## src/rtl/cpu_pkg.sv

```systemverilog
// Shared CPU definitions: opcode encodings, instruction field positions and
// the fetch-stage state type.
package cpu_pkg;

    localparam logic [5:0] OP_RTYPE = 6'd0;
    localparam logic [5:0] OP_ADDI  = 6'd1;
    localparam logic [5:0] OP_SLL   = 6'd2;
    localparam logic [5:0] OP_SLT   = 6'd3;
    localparam logic [5:0] OP_SW    = 6'd4;
    localparam logic [5:0] OP_LW    = 6'd5;
    localparam logic [5:0] OP_BEQ   = 6'd6;
    localparam logic [5:0] OP_J     = 6'd7;

    localparam int OPC_MSB = 31;
    localparam int OPC_LSB = 26;

    typedef enum logic [1:0] {
        IDLE = 2'd0,
        RUN  = 2'd1,
        DONE = 2'd2
    } fetch_state_e;

    function automatic logic is_jump(input logic [31:0] instr);
        return instr[OPC_MSB:OPC_LSB] == OP_J;
    endfunction

endpackage

```

## src/rtl/fetch_unit_if.sv

```systemverilog
// Instruction-memory port, execute redirect and decode handshake of the
// fetch stage. master = fetch side, slave = surrounding pipeline.
interface fetch_unit_if #(
    parameter int ADDR_W = 6,
    parameter int DATA_W = 32
);
    logic [ADDR_W-1:0] imem_addr;
    logic [DATA_W-1:0] imem_data;
    logic              redirect_valid;
    logic [ADDR_W-1:0] redirect_addr;
    logic              id_valid;
    logic              id_ready;
    logic [DATA_W-1:0] id_instr;
    logic [ADDR_W-1:0] id_pc;
    logic [ADDR_W-1:0] id_pc_next;

    modport master (
        output imem_addr,
        input  imem_data,
        input  redirect_valid,
        input  redirect_addr,
        output id_valid,
        input  id_ready,
        output id_instr,
        output id_pc,
        output id_pc_next
    );

    modport slave (
        input  imem_addr,
        output imem_data,
        output redirect_valid,
        output redirect_addr,
        input  id_valid,
        output id_ready,
        input  id_instr,
        input  id_pc,
        input  id_pc_next
    );
endinterface

```

## src/rtl/fetch_out_reg.sv

```systemverilog
// Valid/ready output register toward decode. Flush clears valid even while
// stalled; the data fields simply hold their last value.
module fetch_out_reg #(
    parameter int ADDR_W = 6,
    parameter int DATA_W = 32
) (
    input  logic              clk,
    input  logic              rst_n,
    input  logic              flush,
    input  logic              load,
    input  logic [DATA_W-1:0] in_instr,
    input  logic [ADDR_W-1:0] in_pc,
    input  logic [ADDR_W-1:0] in_pc_next,
    input  logic              out_ready,
    output logic              out_valid,
    output logic [DATA_W-1:0] out_instr,
    output logic [ADDR_W-1:0] out_pc,
    output logic [ADDR_W-1:0] out_pc_next
);
    logic              valid_q, valid_d;
    logic [DATA_W-1:0] instr_q, instr_d;
    logic [ADDR_W-1:0] pc_q, pc_d;
    logic [ADDR_W-1:0] pc_next_q, pc_next_d;

    always_comb begin
        valid_d   = valid_q;
        instr_d   = instr_q;
        pc_d      = pc_q;
        pc_next_d = pc_next_q;
        if (flush) begin
            valid_d = 1'b0;
        end else if (load) begin
            valid_d   = 1'b1;
            instr_d   = in_instr;
            pc_d      = in_pc;
            pc_next_d = in_pc_next;
        end else if (out_ready) begin
            valid_d = 1'b0;
        end
    end

    always_ff @(posedge clk or negedge rst_n) begin
        if (!rst_n) begin
            valid_q   <= 1'b0;
            instr_q   <= '0;
            pc_q      <= '0;
            pc_next_q <= '0;
        end else begin
            valid_q   <= valid_d;
            instr_q   <= instr_d;
            pc_q      <= pc_d;
            pc_next_q <= pc_next_d;
        end
    end

    assign out_valid   = valid_q;
    assign out_instr   = instr_q;
    assign out_pc      = pc_q;
    assign out_pc_next = pc_next_q;
endmodule

```

## src/rtl/fetch_unit.sv

```systemverilog
// Instruction fetch: owns the PC, predecodes jumps for zero-bubble redirection,
// honours execute redirects and feeds decode through fetch_out_reg.
module fetch_unit
    import cpu_pkg::*;
#(
    parameter int                ADDR_W       = 6,
    parameter int                DATA_W       = 32,
    parameter logic [ADDR_W-1:0] RESET_PC     = '0,
    parameter bit                STOP_ON_ZERO = 1'b1
) (
    input  logic                clk,
    input  logic                rst_n,
    input  logic                start,
    fetch_unit_if.master        bus,
    output logic                done,
    output logic [15:0]         fetch_count
);
    localparam logic [ADDR_W-1:0] PC_ONE = ADDR_W'(1);

    fetch_state_e      state_q, state_d;
    logic [ADDR_W-1:0] pc_q, pc_d;
    logic              done_q, done_d;
    logic [15:0]       fetch_count_q, fetch_count_d;

    logic              redirect;
    logic              load;
    logic              stop;
    logic              forward;
    logic [ADDR_W-1:0] pc_inc;

    assign bus.imem_addr = pc_q;
    assign pc_inc        = pc_q + PC_ONE;

    // Redirects only count once the program has been started.
    assign redirect = bus.redirect_valid && (state_q != IDLE);
    assign load     = (state_q == RUN) && !bus.redirect_valid
                      && (!bus.id_valid || bus.id_ready);
    assign stop     = load && STOP_ON_ZERO && (bus.imem_data == '0);
    assign forward  = load && !stop;

    always_comb begin
        state_d       = state_q;
        pc_d          = pc_q;
        fetch_count_d = fetch_count_q;
        if (state_q == IDLE) begin
            if (start) begin
                state_d = RUN;
            end
        end else if (redirect) begin
            // Also cancels a stop caused by a wrong-path zero word.
            pc_d    = bus.redirect_addr;
            state_d = RUN;
        end else if (stop) begin
            state_d = DONE;
        end else if (forward) begin
            pc_d = is_jump(bus.imem_data[31:0]) ? bus.imem_data[ADDR_W-1:0] : pc_inc;
            if (fetch_count_q != 16'hFFFF) begin
                fetch_count_d = fetch_count_q + 16'd1;
            end
        end
        done_d = (state_d == DONE);
    end

    always_ff @(posedge clk or negedge rst_n) begin
        if (!rst_n) begin
            state_q       <= IDLE;
            pc_q          <= RESET_PC;
            done_q        <= 1'b0;
            fetch_count_q <= '0;
        end else begin
            state_q       <= state_d;
            pc_q          <= pc_d;
            done_q        <= done_d;
            fetch_count_q <= fetch_count_d;
        end
    end

    assign done        = done_q;
    assign fetch_count = fetch_count_q;

    fetch_out_reg #(
        .ADDR_W (ADDR_W),
        .DATA_W (DATA_W)
    ) u_out_reg (
        .clk         (clk),
        .rst_n       (rst_n),
        .flush       (redirect),
        .load        (forward),
        .in_instr    (bus.imem_data),
        .in_pc       (pc_q),
        .in_pc_next  (pc_inc),
        .out_ready   (bus.id_ready),
        .out_valid   (bus.id_valid),
        .out_instr   (bus.id_instr),
        .out_pc      (bus.id_pc),
        .out_pc_next (bus.id_pc_next)
    );
endmodule

```

## src/flat_wrapper.sv

```systemverilog
// flat-port wrapper written by rule: the top's interface ports become plain ports
module fetch_unit_flat import cpu_pkg::*;
#(
    parameter int                ADDR_W       = 6,
    parameter int                DATA_W       = 32,
    parameter logic [ADDR_W-1:0] RESET_PC     = '0,
    parameter bit                STOP_ON_ZERO = 1'b1
)
  (clk, rst_n, start, done, fetch_count, bus_imem_addr, bus_imem_data, bus_redirect_valid, bus_redirect_addr, bus_id_valid, bus_id_ready, bus_id_instr, bus_id_pc, bus_id_pc_next);
  fetch_unit_if #(.ADDR_W(ADDR_W), .DATA_W(DATA_W)) bus_i ();
  input  logic clk;
  input  logic rst_n;
  input  logic start;
  output logic done;
  output logic [15:0] fetch_count;
  output wire logic [$bits(bus_i.imem_addr)-1:0] bus_imem_addr;
  input wire logic [$bits(bus_i.imem_data)-1:0] bus_imem_data;
  input wire logic [$bits(bus_i.redirect_valid)-1:0] bus_redirect_valid;
  input wire logic [$bits(bus_i.redirect_addr)-1:0] bus_redirect_addr;
  output wire logic [$bits(bus_i.id_valid)-1:0] bus_id_valid;
  input wire logic [$bits(bus_i.id_ready)-1:0] bus_id_ready;
  output wire logic [$bits(bus_i.id_instr)-1:0] bus_id_instr;
  output wire logic [$bits(bus_i.id_pc)-1:0] bus_id_pc;
  output wire logic [$bits(bus_i.id_pc_next)-1:0] bus_id_pc_next;
  assign bus_imem_addr = bus_i.imem_addr;
  assign bus_i.imem_data = bus_imem_data;
  assign bus_i.redirect_valid = bus_redirect_valid;
  assign bus_i.redirect_addr = bus_redirect_addr;
  assign bus_id_valid = bus_i.id_valid;
  assign bus_i.id_ready = bus_id_ready;
  assign bus_id_instr = bus_i.id_instr;
  assign bus_id_pc = bus_i.id_pc;
  assign bus_id_pc_next = bus_i.id_pc_next;
  fetch_unit #(.ADDR_W(ADDR_W), .DATA_W(DATA_W), .RESET_PC(RESET_PC), .STOP_ON_ZERO(STOP_ON_ZERO)) u_core (.clk(clk), .rst_n(rst_n), .start(start), .bus(bus_i), .done(done), .fetch_count(fetch_count));
endmodule
```

## config.mk

```make
export PLATFORM = ihp-sg13g2
export DESIGN_NAME = fetch_unit_flat
export DESIGN_NICKNAME = d
export VERILOG_FILES = /design/src/rtl/cpu_pkg.sv /design/src/rtl/fetch_unit_if.sv /design/src/rtl/fetch_out_reg.sv /design/src/rtl/fetch_unit.sv /design/src/flat_wrapper.sv
export SDC_FILE = /design/constraint.sdc
export NUM_CORES = 1
export LEC_CHECK = 0
export ABC_CLOCK_PERIOD_IN_PS = 1280
export BUFFER_PORTS_ARGS = -buffer_cell sg13g2_buf_2
export CORE_AREA = 18 18 130 133
export CTS_BUF_LIST = sg13g2_buf_8
export CTS_CLUSTER_DIAMETER = 100
export DETAILED_ROUTE_END_ITERATION = 10
export DIE_AREA = 0 0 148 151
export PLACE_DENSITY = 0.78
export SYNTH_ARGS = -nofsm -noshare
export SYNTH_HDL_FRONTEND = slang
export SYNTH_SLANG_ARGS = --single-unit
```

## constraint.sdc

```tcl
create_clock -name clk -period 1.28 [get_ports clk]
set_clock_uncertainty 0.05 [all_clocks]
set_input_delay 0.256 -clock clk [delete_from_list [all_inputs] [get_ports clk]]
set_output_delay 0.256 -clock clk [all_outputs]
set_load 0.005 [all_outputs]
```

==> reports/results.txt <==
total of max-cap violations: 0
Int Power: 4.99 mW
post-DP HPWL: 10600 um
Sw Share: 18.7%
failing checks: fanout limit
P_leak: 352 nW
Sequential Power Share: 58.9%
crit path buf inv count: 2
synthesized area: 5820 um2
Metal2 wire length: 7520 um
Setup Crit Path Kind: primary input to flop
Die Width: 148 um
routed vias: 2633
first-pass GRT wire length: 19500 um
htree depth: 4
Core Area: 12600 um2
wire per inst: 27.8 um
Psw: 1.15 mW
Crit path max-delay family: simple AND/OR/NAND/NOR gates
Gate power share: 15.3%
crit-path max cell delay: 190 ps
Reg clk slew, reported paths: 30 ps
drt total wl: 12900 um
CP required: 1340 ps
largest net degree at the start of global routing: 17
Rel. slew slack: 83.6%
# nets final: 499
GP Congestion: 0.516
Startpoint Class: primary input
Metal3 Wirelength: 4980 um
total power: 6.14 mW
port bufs: 110
Root Driver: buf_8
crit path cell chain: buf_2 -> nor4_2 -> nand4_1 -> or3_1 -> nand2_2 -> buf_4 -> mux2_1
Period Utilization, post-route: 99.5%
vias per cell: 5.67
Clock power frac: 25.8%
Arr. time, crit path: 1330 ps
Initial Util: 46.1%
fillers: 641
post-synth cell types: 30
ANT cells: 0
share of layout cells above drive strength 1: 34.1%
Syn Inst Count: 260
Hold Path Class: primary input to flop
ANT nets after route: 0
worst-margin pin slew: 411 ps
Seq/Total Area, Yosys: 58.9%
grt ovf: 0
Most used DFF post-synth: dfrbpq_1
outcome: finished with violations
RSZ-0062 raised after global routing: yes
R2R depth: 6
Cell Pwr Density: 781 nW/um2
CTS tree: built
row count: 30
DR iter-0 viols: 118
share of the core filled with cells: 62.3%
net count after synthesis: 303
vias in the first global route: 2851
Crit-path slowest cell: or3_1
Chip Height: 151 um
crit path max fanout: 8
first-pass iteration count of the detailed router: 4
GRT Overall Usage: 8.08%
Final setup violation count: 0
die area: 22300 um2
area grow syn2layout: 35.0%
min Tclk post-route: 1270 ps
Well Taps: 0
endpoint type of the worst setup path: flop
Crit path depth: 7
Final Max Tran Viols: 0
Peak Freq: 0.785 GHz
Reg2Reg Setup Slack: 60 ps
Clock Sinks: 70
hold buffers post-CTS: 0
I/O Pins: 111
Worst-Skew Late Latency: 220 ps
Yosys warning count: 1
cts bufs inserted: 17
max-fanout violation count: 1
Seq cells post-synth: 70
Metal4 Routed Length: 404 um
final hold viol count: 0
syn_area_per_cell: 22.4 um2
hold depth: 2
DRC viols: 0
antenna violations before repair: 0
clk buf depth: 2
Worst VDD drop: 0.00762 V
## synthesized netlist by cell type, types with 5 or more instances
master     n  share of area [%]
a21oi_1    7                1.1
and2_1     6               0.93
buf_1      6               0.75
dfrbpq_1  70                 59
inv_1      8               0.75
mux2_1    51                 16
nand2_1   13                1.6
nand3_1   13                2.0
nand4_1    8                1.5
nor2_1     5               0.62
nor3_1     5               0.78
nor4_1    10                1.9
o21ai_1    9                1.4
xnor2_1   14                3.5
## area by class of cell
cell class	instances	area, um2	share of cell area (%)
Clock buffer	17	401	5.10
Clock inverter	10	54.4	0.692
Inverter	8	43.5	0.554
Multi-Input combinational cell	169	2250	28.6
Sequential cell	70	3430	43.6
Timing Repair Buffer	190	1690	21.4
## cells by family after synthesis
kind of cell | share of synthesized area (%)
flops | 58.9
compound gates | 4.45
mux | 15.9
simple gates | 12.8
xor+xnor | 4.24
buf+inv | 3.77
## power groups by stage
stage	Combinational (mW)	Clock, mW	Sequential (mW)
after CTS	0.950	1.61	3.62
after global placement	0.914	0	3.63
after global routing	1.04	1.70	3.65
after detailed placement	0.945	0	3.64
final	0.942	1.58	3.61
after floorplan	0.396	0	3.63
## routing by layer
layer   share of wire [%]  global-route usage [%]  vias up
Metal1                  -                       -     1389
Metal2                 58                    22.5     1202
Metal3                 39                    11.1       42
Metal4                3.1                   0.320        0
Metal5                  0                       0        -
## per-stage QoR
step | std cells | setup TNS (ps) | area (um2) | setup slack, ps | hold slack [ps]
floorplan | 260 | -2620 | 5860 | -71.4 | 227
global placement | 434 | -11030 | 7310 | -210 | 237
detailed placement | 434 | -11990 | 7310 | -205 | 234
CTS | 461 | 0 | 7760 | 32.0 | 171
global route | 464 | -180 | 7860 | -21.6 | 161
finish | 464 | 0 | 7860 | 6.65 | 185
## final timing paths
| path | startpoint | end |
|---|---|---|
| max in group asynchronous | rst_n | u_core.u_out_reg.out_pc[1]$_DFFE_PN0P_ |
| setup reg to reg | u_core.state_q[1]$_DFF_PN0_ | u_core.u_out_reg.out_pc[2]$_DFFE_PN0P_ |
| setup / recovery | bus_imem_data[19] | u_core.u_out_reg.out_instr[10]$_DFFE_PN0P_ |
| min in group asynchronous | rst_n | u_core.fetch_count[6]$_DFFE_PN0P_ |
| hold reg to reg | u_core.fetch_count[4]$_DFFE_PN0P_ | u_core.fetch_count[4]$_DFFE_PN0P_ |
| hold / removal | bus_imem_data[11] | u_core.u_out_reg.out_instr[11]$_DFFE_PN0P_ |
## state kept, by name (all words and copies together), names as in the netlist
name,count
u_core.u_out_reg.out_instr,32
u_core.u_out_reg.out_valid,1
u_core.fetch_count,16
u_core.state_q,2
u_core.u_out_reg.out_pc,6
u_core.done,1
u_core.bus.imem_addr,6
u_core.u_out_reg.out_pc_next,6
## cells in the final DEF, fill, tap and decap left out, types with 9 or more instances in the layout
cell      Yosys  layout
o21ai_1       9       9
nand3_1      13      13
xnor2_1      14      14
buf_1         6      61
buf_2         1     119
buf_8         4      19
dfrbpq_1     70      70
nand2_1      13      13
mux2_1       51      51
inv_1         8      18
## repair_timing
action | 4_1_cts | 5_1_grt
setup buffers | 0 | 3
setup endpoints to repair | 0 | 57
hold endpoints to repair | 0 | 0
gates resized for setup | 0 | 10
(Power assumes the default switching activity.)
